`config.mk`:
```
export PLATFORM = ihp-sg13g2
export DESIGN_NAME = shift_reg_ctr
export DESIGN_NICKNAME = d
export VERILOG_FILES = /design/src/rtl/shift_reg_pkg.sv /design/src/rtl/sat_counter.sv /design/src/rtl/shift_reg_ctr.sv
export SDC_FILE = /design/constraint.sdc
export NUM_CORES = 1
export LEC_CHECK = 0
export BUFFER_PORTS_ARGS = -buffer_cell sg13g2_buf_2
export CAP_MARGIN = 15
export CELL_PAD_IN_SITES_DETAIL_PLACEMENT = 1
export CELL_PAD_IN_SITES_GLOBAL_PLACEMENT = 1
export CORE_AREA = 22 22 85 88
export CTS_CLUSTER_SIZE = 7
export DETAILED_ROUTE_END_ITERATION = 16
export DIE_AREA = 0 0 107 110
export HOLD_SLACK_MARGIN = 0.06
export PLACE_DENSITY_LB_ADDON = 0.1
export SETUP_SLACK_MARGIN = 0.2
export SYNTH_ARGS = -nofsm -noshare
export SYNTH_HDL_FRONTEND = slang
export SYNTH_HIERARCHICAL = 1
export SYNTH_SLANG_ARGS = --single-unit
export TNS_END_PERCENT = 20
```
`constraint.sdc`:
```
create_clock -name clk -period 0.8 [get_ports clk]
set_input_delay 0.08 -clock clk [delete_from_list [all_inputs] [get_ports clk]]
set_output_delay 0.08 -clock clk [all_outputs]
set_load 0.05 [all_outputs]
```
`src/rtl/shift_reg_pkg.sv`:
```
// Mode encoding shared by the product register and the multiplier controller.
package shift_reg_pkg;

   localparam logic [1:0] MODE_HOLD = 2'b00;
   localparam logic [1:0] MODE_LOAD = 2'b01;
   localparam logic [1:0] MODE_SHR  = 2'b10;
   localparam logic [1:0] MODE_SHL  = 2'b11;

   // True for either shift encoding; both share the mode[1] bit.
   function automatic logic is_shift(input logic [1:0] mode);
      return mode[1];
   endfunction

endpackage

```
`src/rtl/sat_counter.sv`:
```
// Saturating up-counter with synchronous clear and a registered at-maximum flag.
module sat_counter #(
   parameter int unsigned MAX = 8,
   parameter int unsigned W   = $clog2(MAX + 1)
) (
   input  logic         clk,
   input  logic         reset,
   input  logic         clear,
   input  logic         inc,
   output logic [W-1:0] count,
   output logic         atMax
);

   logic [W-1:0] count_nxt;

   // Next count: clear wins, increments stop at MAX.
   always_comb begin
      count_nxt = count;
      if (clear) begin
         count_nxt = '0;
      end else if (inc && (count < W'(MAX))) begin
         count_nxt = count + W'(1);
      end
   end

   always_ff @(posedge clk) begin
      if (reset) begin
         count <= '0;
         atMax <= 1'b0;
      end else begin
         count <= count_nxt;
         atMax <= (count_nxt == W'(MAX));
      end
   end

endmodule

```
`src/rtl/shift_reg_ctr.sv`:
```
// Parametrised product register: load, hold, left/right shift with serial
// in/out, plus a saturating shift counter whose done flag marks WIDTH shifts.
module shift_reg_ctr
   import shift_reg_pkg::*;
#(
   parameter  int unsigned WIDTH = 8,
   localparam int unsigned CNT_W = $clog2(WIDTH + 1)
) (
   input  logic             clk,
   input  logic             reset,
   input  logic [1:0]       mode,
   input  logic             serialIn,
   input  logic [WIDTH-1:0] inData,
   output logic [WIDTH-1:0] outData,
   output logic             serialOut,
   output logic [CNT_W-1:0] shiftCount,
   output logic             done
);

   always_ff @(posedge clk) begin
      if (reset) begin
         outData   <= '0;
         serialOut <= 1'b0;
      end else begin
         case (mode)
            MODE_HOLD: begin
               outData   <= outData;
               serialOut <= serialOut;
            end
            MODE_LOAD: begin
               outData   <= inData;
               serialOut <= serialOut;
            end
            MODE_SHR: begin
               outData   <= {serialIn, outData[WIDTH-1:1]};
               serialOut <= outData[0];
            end
            MODE_SHL: begin
               outData   <= {outData[WIDTH-2:0], serialIn};
               serialOut <= outData[WIDTH-1];
            end
         endcase
      end
   end

   // Direction is not tracked: any shift advances the same counter.
   sat_counter #(
      .MAX (WIDTH),
      .W   (CNT_W)
   ) u_shift_cnt (
      .clk   (clk),
      .reset (reset),
      .clear (mode == MODE_LOAD),
      .inc   (is_shift(mode)),
      .count (shiftCount),
      .atMax (done)
   );

endmodule

```
# [Yosys cells after proc, flatten, opt, wreduce, memory -nomap -nowiden]
# Index checks and enable logic that the tools add are counted.
[word_totals] register_bits=14 input_bits=13 output_inout_bits=14
[classes] n_addsub=1 magnitude_cmp=1 eq_ne=4 mux=4 n_reduce_logical=3
[ops] cell="8-bit case mux with 3 select lines" n=1
[ops] cell="4-bit two-way mux" n=2
[ops] cell="4-bit by 1-bit adder with 4-bit output (second input constant)" n=1
[ops] cell="2-bit equality test (second input constant)" n=2
[ops] cell="4-bit equality test (second input constant)" n=1
[ops] cell="4-bit < comparator (second input constant)" n=1
[ops] cell="2-bit by 1-bit equality test with 1-bit output (second input constant)" n=1
[ops] cell="2-bit zero test" n=1
[ops] cell="1-bit case mux with 2 select lines" n=1
[ops] cell="2-bit OR reduction" n=1
[ops] cell="1-bit logical AND" n=1

# [Logic depth before layout (Yosys ltp)]
# Gate-level depths: netlist of run 1.
[logic_depth] ltp_word=5 mapped_depth=6 mapped_depth_nobuf=4

# [Modules after synthesis]
# Netlist of run 1, hierarchy kept.
[modules_own_cells] module="shift_reg_ctr" instances=1 cells_each=34 area_per_inst_um2=930.8 seq_area_each_um2=440.9
[modules_own_cells] module="sat_counter" instances=1 cells_each=25 area_per_inst_um2=446.3 seq_area_each_um2=244.9

# [Worst setup path before layout of run 1]
# Ideal clock, no wire load.
[synth_path] path_type="register to register" start="register u_shift_cnt.count[0]" end="register u_shift_cnt.count[1]" t_arrival_ps=660 setup_slack_ps=17 path_stages_with_launch=4 synth_period_minus_slack_ps=783 cell_sequence="dfrbpq_1 nand3b_1 xor2_1 nor2_1"
[synth_via] elab_chain_cells=4 elab_cells_between_ends=5
[synth_lines] element="start: declaration" line_no="sat_counter.sv:10" rtl="output logic [W-1:0] count,"
[synth_lines] element="start signal: assignment" line_no="sat_counter.sv:31" rtl="count <= count_nxt;"
[synth_lines] element="4-bit < comparator" line_no="sat_counter.sv:21" rtl="end else if (inc && (count < W'(MAX))) begin"
[synth_lines] element="1-bit logical AND" line_no="sat_counter.sv:21"
[synth_lines] element="4-bit two-way mux (*)" line_no="sat_counter.sv:21"
[synth_lines] element="4-bit two-way mux (*)" line_no="sat_counter.sv:19" rtl="if (clear) begin"
# Every way passes the cells marked *; elsewhere a longest branch is shown, timed or not.
# A chain may end at the register's enable or synchronous reset.

# [Worst setup path in the final report of run 1]
[layout_path] start="register u_shift_cnt.count[0]" end="register u_shift_cnt.count[2]"
# Same word-level chain as after synthesis.

==> flow_summary.ini, run 1 <==
[detailed_routing]
dr_wl_metal4_um = 3
ant_nets = 0
drc = 0
drt-total-wl_um = 2730
drt-metal2-wl_um = 1590
routedWlPerCell_um = 25.3
vias = 547
first_pass_iters = 3
wl_metal3_um = 1130
dr.first_iter.drc_count = 21
vias_per_cell = 5.06

[status]
outcome = finished clean

[sta]
finalSetupViolations = 0
timing.hold.ws_ns = 0.146
fmax_ghz = 1.50
relSlewSlack = 0.941
hold_viol_final = 0
finClkSkew_ns = 0.00681
rsz0062_at_grt = yes
final.min_clock_period_ns = 0.667
worst_pin_slew_ns = 0.149
slew_violations = 0
period_share = 0.834
fin_setup_tns_ns = 0
drv_fanout = 0

[pwr]
ir_drop_uv = 4070
power.static_leakage_nw = 137
clkPwrFrac = 0.158
fin_total_pwr_w = 0.00148
intPower_w = 0.00120
power_frac_comb = 0.162
power_frac_seq = 0.681
power_switching_w = 0.000284
powerDensity_nw_per_um2 = 802
p_sw_frac = 0.192

[synth]
synth_comb_area_leader = multiplexers
synth-compound-area-share = 0.0329
yosysUniqueCellTypes = 20
avgSynthCellArea_sq_um = 23.3
synth-seq-cells = 14
syn_inst = 59
ys_seq_area_frac = 0.498
yosys.area_share.simple = 0.145
yosysWarnings = 4
synthMuxAreaShare = 0.235
synth_xor_area_frac = 0.0211
netlist_area_sq_um = 1380

[critical_path]
cp.arrival_ns = 0.74
criticalPathCategory = register to register
path_cells = buf_1 > nand3_1 > mux2_1
max_stage_delay_ns = 0.24
cp_num_buf_inv = 1
cp-start-kind = register
path_max_fanout = 6
critPathSlowestCell = dfrbpq_2
cp_top_family = flip-flops
end_kind = register
crit_required_ns = 0.87

[floorplanning]
std_cell_rows = 17
taps = 0
io-pin-count = 27
start_util = 0.341
die-area_sq_um = 11800
die_h_um = 110
core_sq_um = 4040
dieWidth_um = 107

[layout]
final_nets = 122
final_cell_area_sq_um = 1850
num_antenna_cells = 0
fin_util = 0.457
drive_above_1_share = 0.407
layout-area-overhead-vs-synth_pct = 34.1
layout_common_cells = buf_2 (25), tiehi (14), dfrbpq_2 (12)
final_common_cell = buf_2

[grt]
grt_pass1_vias = 605
grt_use_total = 0.0351
grt_start_max_net_pins = 9
antenna_found_initial = 0
overflow = 0
grt_pass1_wl_um = 4310

[cts]
cts_root_buf = buf_2
cts_made_buffers = 3
numClockSinks = 14
cts_tree = done
cts.clk_slew.worst_paths_ns = 0.08
clockBufferDepth = 2
htreeDepth = 1
clkLatencyLatePin_ns = 0.18

[placed_design]
dp_hpwl_um = 2210
placed_cell_area_sq_um = 1730
place_congestion = 0.492
portBuffers = 26

[min_path]
min_path_type = input pin to register

[job]
cap_violations = 0
worst min-delay path, stage by stage:
cell and delay (ns):
buf_2 0.09, nand4_1 0.07, a21oi_1 0.06
synthesized netlist by cell type (all sizes together):
| master | number | share of area |
|---|---|---|
| xnor2 | 1 | 0.011 |
| nand3b | 1 | 0.0092 |
| or2 | 1 | 0.0066 |
| inv | 3 | 0.012 |
| or4 | 1 | 0.011 |
| nand4 | 2 | 0.016 |
| xor2 | 1 | 0.011 |
| buf | 3 | 0.046 |
| nor2b | 3 | 0.022 |
| a21oi | 4 | 0.026 |
| tiehi | 2 | 0.011 |
| mux4 | 8 | 0.22 |
| and2 | 8 | 0.053 |
| nand3 | 1 | 0.0066 |
| o21ai | 1 | 0.0066 |
| mux2 | 1 | 0.013 |
| nor2 | 4 | 0.021 |
| dfrbpq | 14 | 0.50 |
through the flow:
| stage | setup slack (ns) | instances |
|---|---|---|
| 3_3_place_gp | 0.100 | 99 |
| 5_1_grt | 0.105 | 108 |
| 6_report | 0.133 | 108 |
| 4_1_cts | 0.143 | 105 |
| 2_1_floorplan | 0.112 | 71 |
| 3_5_place_dp | 0.0930 | 99 |
sequential cells by signal (all words and copies together) (netlist names):
name,flops
outData,8
serialOut,1
u_shift_cnt/atMax,1
u_shift_cnt/count,4
final timing paths:
kind / slack [ns] / depth (start not counted) / startpoint / endpoint
setup / recovery: 0.13 / 3 / u_shift_cnt/count[0]$_SDFF_PP0_ / u_shift_cnt/count[2]$_SDFF_PP0_
hold / removal: 0.15 / 3 / mode[1] / u_shift_cnt/count[3]$_SDFF_PP0_
setup reg to reg: 0.13 / 3 / u_shift_cnt/count[0]$_SDFF_PP0_ / u_shift_cnt/count[2]$_SDFF_PP0_
hold reg to reg: 0.34 / 2 / u_shift_cnt/count[3]$_SDFF_PP0_ / u_shift_cnt/count[3]$_SDFF_PP0_
power by group through the flow:
stage	logic [W]	clock network (W)	registers, W
3_3_place_gp	0.000224	0	0.00103
2_1_floorplan	0.000113	0	0.00108
4_1_cts	0.000233	0.000248	0.00101
6_report	0.000240	0.000233	0.00101
3_5_place_dp	0.000226	0	0.00103
5_1_grt	0.000258	0.000267	0.00101
logic make-up after synthesis:
group                  count (synthesis)
other                                  2
multiplexers                           9
flip-flops                            14
AO/OA/AOI/OAI                          5
AND/OR/NAND/NOR                       21
XOR/XNOR                               2
buffers and inverters                  6
per-layer routing:
metal	GRT usage	part of all wire	vias to the layer above
Metal5	0	0	-
Metal4	0	0.0011	0
Metal3	0.0516	0.42	2
Metal2	0.0935	0.58	233
Metal1	-	-	312
cell type report:
class | count | area [sq um]
timing repair buffer | 36 | 390
multi-input combinational | 37 | 597
fill | 282 | 2190
sequential | 14 | 708
clock buffer | 4 | 34.5
inverter | 3 | 16.3
tie | 14 | 102
what timing repair did:
| item | in CTS | in global routing |
|---|---|---|
| setup buffers | 2 | 3 |
| gates resized for setup | 5 | 2 |
| hold buffers | 0 | 0 |
| endpoints found under the setup margin | 17 | 26 |
Power figures use the tool's default switching activity.
==> run 2, diff against run 1 <==
--- a/config.mk
+++ b/config.mk
@@ -5,6 +5,7 @@
 export SDC_FILE = /design/constraint.sdc
 export NUM_CORES = 1
 export LEC_CHECK = 0
+export ABC_AREA = 1
 export BUFFER_PORTS_ARGS = -buffer_cell sg13g2_buf_2
 export CAP_MARGIN = 15
 export CELL_PAD_IN_SITES_DETAIL_PLACEMENT = 1
==> flow_summary.ini, run 2 <==
[status]
outcome = finished with violations
violations = setup timing

[min_path]
min_path_type = input pin to register

[critical_path]
cp-start-kind = register
criticalPathCategory = register to register
max_stage_delay_ns = 0.22
cp.arrival_ns = 0.87
path_cells = nor2_2 > nand4_1 > nand2b_1 > nand3_1 > nor2_1
end_kind = register
crit_required_ns = 0.87
path_max_fanout = 5
critPathSlowestCell = dfrbpq_2

[floorplanning]
io-pin-count = 27
start_util = 0.367
std_cell_rows = 17
die_h_um = 110
die-area_sq_um = 11800
taps = 0
core_sq_um = 4040
dieWidth_um = 107

[cts]
clockBufferDepth = 2
cts_made_buffers = 3
numClockSinks = 14
htreeDepth = 1
cts_root_buf = buf_2
cts.clk_slew.worst_paths_ns = 0.09
cts_tree = done
clkLatencyLatePin_ns = 0.18

[detailed_routing]
ant_nets = 0
vias = 802
dr.first_iter.drc_count = 29
vias_per_cell = 5.21
drc = 0
routedWlPerCell_um = 23.1
drt-total-wl_um = 3550
first_pass_iters = 4

[sta]
worst_pin_slew_ns = 0.209
final.min_clock_period_ns = 0.800
finalSetupViolations = 1
fin_ws_ns = -0.000490
fmax_ghz = 1.25
relSlewSlack = 0.917
finClkSkew_ns = 0.00600
hold_viol_final = 0
fin_setup_tns_ns = -0.000490
period_share = 1.00
drv_fanout = 0
rsz0062_at_grt = yes
timing.hold.ws_ns = 0.0922
slew_violations = 0

[layout]
top_register = outData
top_regs = outData x8, u_shift_cnt/count x4
final_common_cell = buf_2
num_antenna_cells = 0
layout-area-overhead-vs-synth_pct = 40.1
drive_above_1_share = 0.357
final_nets = 168
largest_reg_flops = 8
layout_common_cells = buf_2 (18), a21oi_1 (16), nand2_1 (14), tiehi (14)

[grt]
grt_use_total = 0.0424
grt_pass1_wl_um = 5240
grt_start_max_net_pins = 9
grt_pass1_vias = 812
antenna_found_initial = 0
overflow = 0

[synth]
syn_inst = 107
yosysWarnings = 4
avgSynthCellArea_sq_um = 13.9
yosys-top-cells-count = a21oi_1 (19), nand2_1 (15), dfrbpq_1 (14)
yosysMostFrequentCell = a21oi_1
ys_seq_area_frac = 0.463
post-synth-top-area-cell = dfrbpq_1
netlist_area_sq_um = 1480
synth_top_area_frac = 0.463
synth.area.top_cells = dfrbpq_1 (46%), a21oi_1 (12%), nand2_1 (7.3%)
yosysUniqueCellTypes = 19
synth_ff_type = dfrbpq_1
synth-seq-cells = 14

[pwr]
powerDensity_nw_per_um2 = 757
power.static_leakage_nw = 121
fin_total_pwr_w = 0.00157
ir_drop_uv = 4440

[placed_design]
place_congestion = 0.514
portBuffers = 26
dp_hpwl_um = 2740

[job]
cap_violations = 0
[run 2: cell count changes after synthesis, moves of 6 or more]
cell     change
inv_1        +8
nor2b_1      +6
nor2_1       +8
o21ai_1      +8
nand2_1     +15
and2_1       -7
a21oi_1     +15
mux4_1       -8
[run 2: timing repair]
item / in CTS / in global routing
endpoints found under the setup margin: 23 / 26
endpoints found under the hold margin: 3 / 0
resized for setup: 0 / 37
hold buffers: 2 / 0
pin swaps: 1 / 9
setup buffers: 1 / 1
[run 2: final timing paths]
check,startpoint,to,slack (ns),depth (start not counted)
max reg2reg,u_shift_cnt/count[3]$_SDFF_PP0_,u_shift_cnt/atMax$_SDFF_PP0_,-0.0005,5
max,u_shift_cnt/count[3]$_SDFF_PP0_,u_shift_cnt/atMax$_SDFF_PP0_,-0.0005,5
min,serialIn,outData[0]$_SDFFE_PP0N_,0.09,3
min reg2reg,serialOut$_SDFFE_PP0N_,serialOut$_SDFFE_PP0N_,0.34,2
[run 2: kinds of logic (layout without fill, tap and decap cells)]
| kind of cell | count (synthesis) | in the layout | share of synthesized area |
|---|---|---|---|
| AOI/OAI and AO/OA | 28 | 28 | 0.171 |
| and+or+nand+nor | 47 | 47 | 0.258 |
| DFF | 14 | 14 | 0.463 |
| other | 2 | 14 | 0.00979 |
| buffers and inverters | 15 | 50 | 0.0881 |
| xor gates and xnor gates | 1 | 1 | 0.00979 |
[run 2: layout make-up]
class / instances / area (sq um)
Inverter: 13 / 79.8
Clock buffer: 4 / 34.5
Fill cell: 297 / 1960
Multi-Input combinational cell: 76 / 686
Timing Repair Buffer: 33 / 470
Tie cell: 14 / 102
Sequential cell: 14 / 706
[run 2: layer usage]
metal / wire [um] / vias up / track usage
Metal1: - / 432 / -
Metal2: 2070 / 362 / 0.114
Metal4: 46 / 0 / 0
Metal3: 1430 / 8 / 0.0611
Metal5: 0 / - / 0
[run 2: power by group]
group / total, W / internal, W / switching [W]
combinational: 0.000313 / 0.000142 / 0.000170
sequential: 0.00102 / 0.000991 / 0.0000310
clock: 0.000238 / 0.0000897 / 0.000148
total: 0.00157 / 0.00122 / 0.000350
[run 2: metrics by stage]
| step | area (sq um) | utilization | setup WS, ns | cells |
|---|---|---|---|---|
| finish | 2080 | 0.514 | -0.000490 | 154 |
| global route | 2080 | 0.514 | -0.0713 | 154 |
| CTS | 1870 | 0.464 | 0.0101 | 153 |
| detailed placement | 1800 | 0.445 | -0.00594 | 146 |
| global placement | 1800 | 0.445 | 0.0396 | 146 |
| floorplan | 1580 | - | 0.0323 | 119 |
[run 2: worst max-delay path, delay by kind of cell, from the launching register on]
| family | cells | cell delay (ns) |
|---|---|---|
| flops | 1 | 0.22 |
| simple gates | 5 | 0.47 |
==> run 3, diff against run 2 <==
--- a/config.mk
+++ b/config.mk
@@ -11,11 +11,13 @@
 export CELL_PAD_IN_SITES_DETAIL_PLACEMENT = 1
 export CELL_PAD_IN_SITES_GLOBAL_PLACEMENT = 1
 export CORE_AREA = 22 22 85 88
+export CTS_BUF_LIST = sg13g2_buf_2
 export CTS_CLUSTER_SIZE = 7
 export DETAILED_ROUTE_END_ITERATION = 16
 export DIE_AREA = 0 0 107 110
 export HOLD_SLACK_MARGIN = 0.06
 export PLACE_DENSITY_LB_ADDON = 0.1
+export REMOVE_ABC_BUFFERS = 1
 export SETUP_SLACK_MARGIN = 0.2
 export SYNTH_ARGS = -nofsm -noshare
 export SYNTH_HDL_FRONTEND = slang
==> flow_summary.ini, run 3 (synthesis gave the netlist of run 2 again) <==
[status]
outcome = finished with violations
violations = setup timing

[grt]
antenna_found_initial = 0
overflow = 0
grt_start_max_net_pins = 9
grt_pass1_vias = 866
grt_pass1_wl_um = 5300
grt_use_total = 0.0413

[sta]
rsz0062_at_grt = yes
finalSetupViolations = 2
period_share = 1.04
fin_setup_tns_ns = -0.0393
finClkSkew_ns = 0.000650
timing.hold.ws_ns = 0.0774
hold_viol_final = 0
worst_pin_slew_ns = 0.327
relSlewSlack = 0.870
fmax_ghz = 1.20
drv_fanout = 0
fin_ws_ns = -0.0307
final.min_clock_period_ns = 0.831
slew_violations = 0

[detailed_routing]
routedWlPerCell_um = 21.8
first_pass_iters = 4
vias = 803
drt-total-wl_um = 3450
vias_per_cell = 5.08
drc = 0
ant_nets = 0
dr.first_iter.drc_count = 53

[critical_path]
path_max_fanout = 4
r2r_slack_ns = -0.03
crit_required_ns = 0.85
criticalPathCategory = register to register
cp-start-kind = register
end_kind = register
cp.arrival_ns = 0.88

[min_path]
min_path_type = input pin to register

[pwr]
ir_drop_uv = 4340
powerDensity_nw_per_um2 = 724
power.static_leakage_nw = 117

[floorplanning]
io-pin-count = 27
die_h_um = 110
core_sq_um = 4040
dieWidth_um = 107
std_cell_rows = 17
taps = 0
die-area_sq_um = 11800
start_util = 0.367

[layout]
layout_common_cells = nand2_1 (15), a21oi_1 (14), buf_2 (14), tiehi (14), buf_8 (11)
largest_reg_flops = 8
layout-area-overhead-vs-synth_pct = 45.3
top_regs = outData x8, u_shift_cnt/count x4
final_nets = 173
num_antenna_cells = 0
top_register = outData
final_cell_area_sq_um = 2150
drive_above_1_share = 0.361
final_common_cell = nand2_1
fillCellCount = 291

[cts]
cts.clk_slew.worst_paths_ns = 0.08
numClockSinks = 14
cts_made_buffers = 3
clockBufferDepth = 2
clkLatencyLatePin_ns = 0.18
cts_tree = done
htreeDepth = 1
cts_root_buf = buf_2

[placed_design]
portBuffers = 26
place_congestion = 0.495
dp_hpwl_um = 2610
placed_cell_area_sq_um = 1800

[job]
cap_violations = 0
[run 3: area by class of cell]
class | count | area [sq um] | area share
Clock buffer | 3 | 27.2 | 0.0126
Inverter | 13 | 83.5 | 0.0388
Multi-Input combinational cell | 76 | 711 | 0.330
Sequential cell | 14 | 700 | 0.325
Tie cell | 14 | 102 | 0.0472
Timing Repair Buffer | 38 | 530 | 0.246
[run 3: worst paths after layout]
path | start | to | cells past startpoint
max | u_shift_cnt/count[3]$_SDFF_PP0_ | u_shift_cnt/count[1]$_SDFF_PP0_ | 6
min | serialIn | outData[0]$_SDFFE_PP0N_ | 3
max reg2reg | u_shift_cnt/count[3]$_SDFF_PP0_ | u_shift_cnt/count[1]$_SDFF_PP0_ | 6
min reg2reg | serialOut$_SDFFE_PP0N_ | serialOut$_SDFFE_PP0N_ | 2
[run 3: power breakdown]
group	switching [W]	internal [W]	total, W
Combinational	0.000172	0.000146	0.000318
Sequential	0.0000314	0.000990	0.00102
Clock	0.000144	0.0000759	0.000220
[run 3: routing by layer]
| layer | vias up | wire, um | track usage |
|---|---|---|---|
| Metal1 | 442 | - | - |
| Metal2 | 357 | 1790 | 0.0944 |
| Metal3 | 4 | 1650 | 0.0729 |
| Metal5 | - | 0 | 0 |
| Metal4 | 0 | 15 | 0 |
[run 3: through the flow]
step,util,setup slack (ns),power (W),instances
global placement,0.446,0.000405,0.00127,149
CTS,0.465,0.0189,0.00149,156
finish,0.533,-0.0307,0.00156,158
floorplan,-,-0.0569,0.00117,117
global route,0.533,-0.103,0.00162,158
detailed placement,0.446,-0.0199,0.00127,149
[run 3: what timing repair did]
| item | 4_1_cts | 5_1_grt |
|---|---|---|
| setup buffers | 2 | 2 |
| hold endpoints to repair | 2 | 0 |
| endpoints found under the setup margin | 20 | 28 |
| hold buffers | 2 | 0 |
| resized for setup | 1 | 49 |
| pin swaps | 2 | 14 |
[run 3: worst max-delay path, cell delays in order (launching register included)]
cell      delay [ns]
dfrbpq_2        0.21
nor2_2          0.09
buf_1           0.10
nand2_1         0.05
nand2b_1        0.04
nand3_1         0.11
nor2_1          0.11
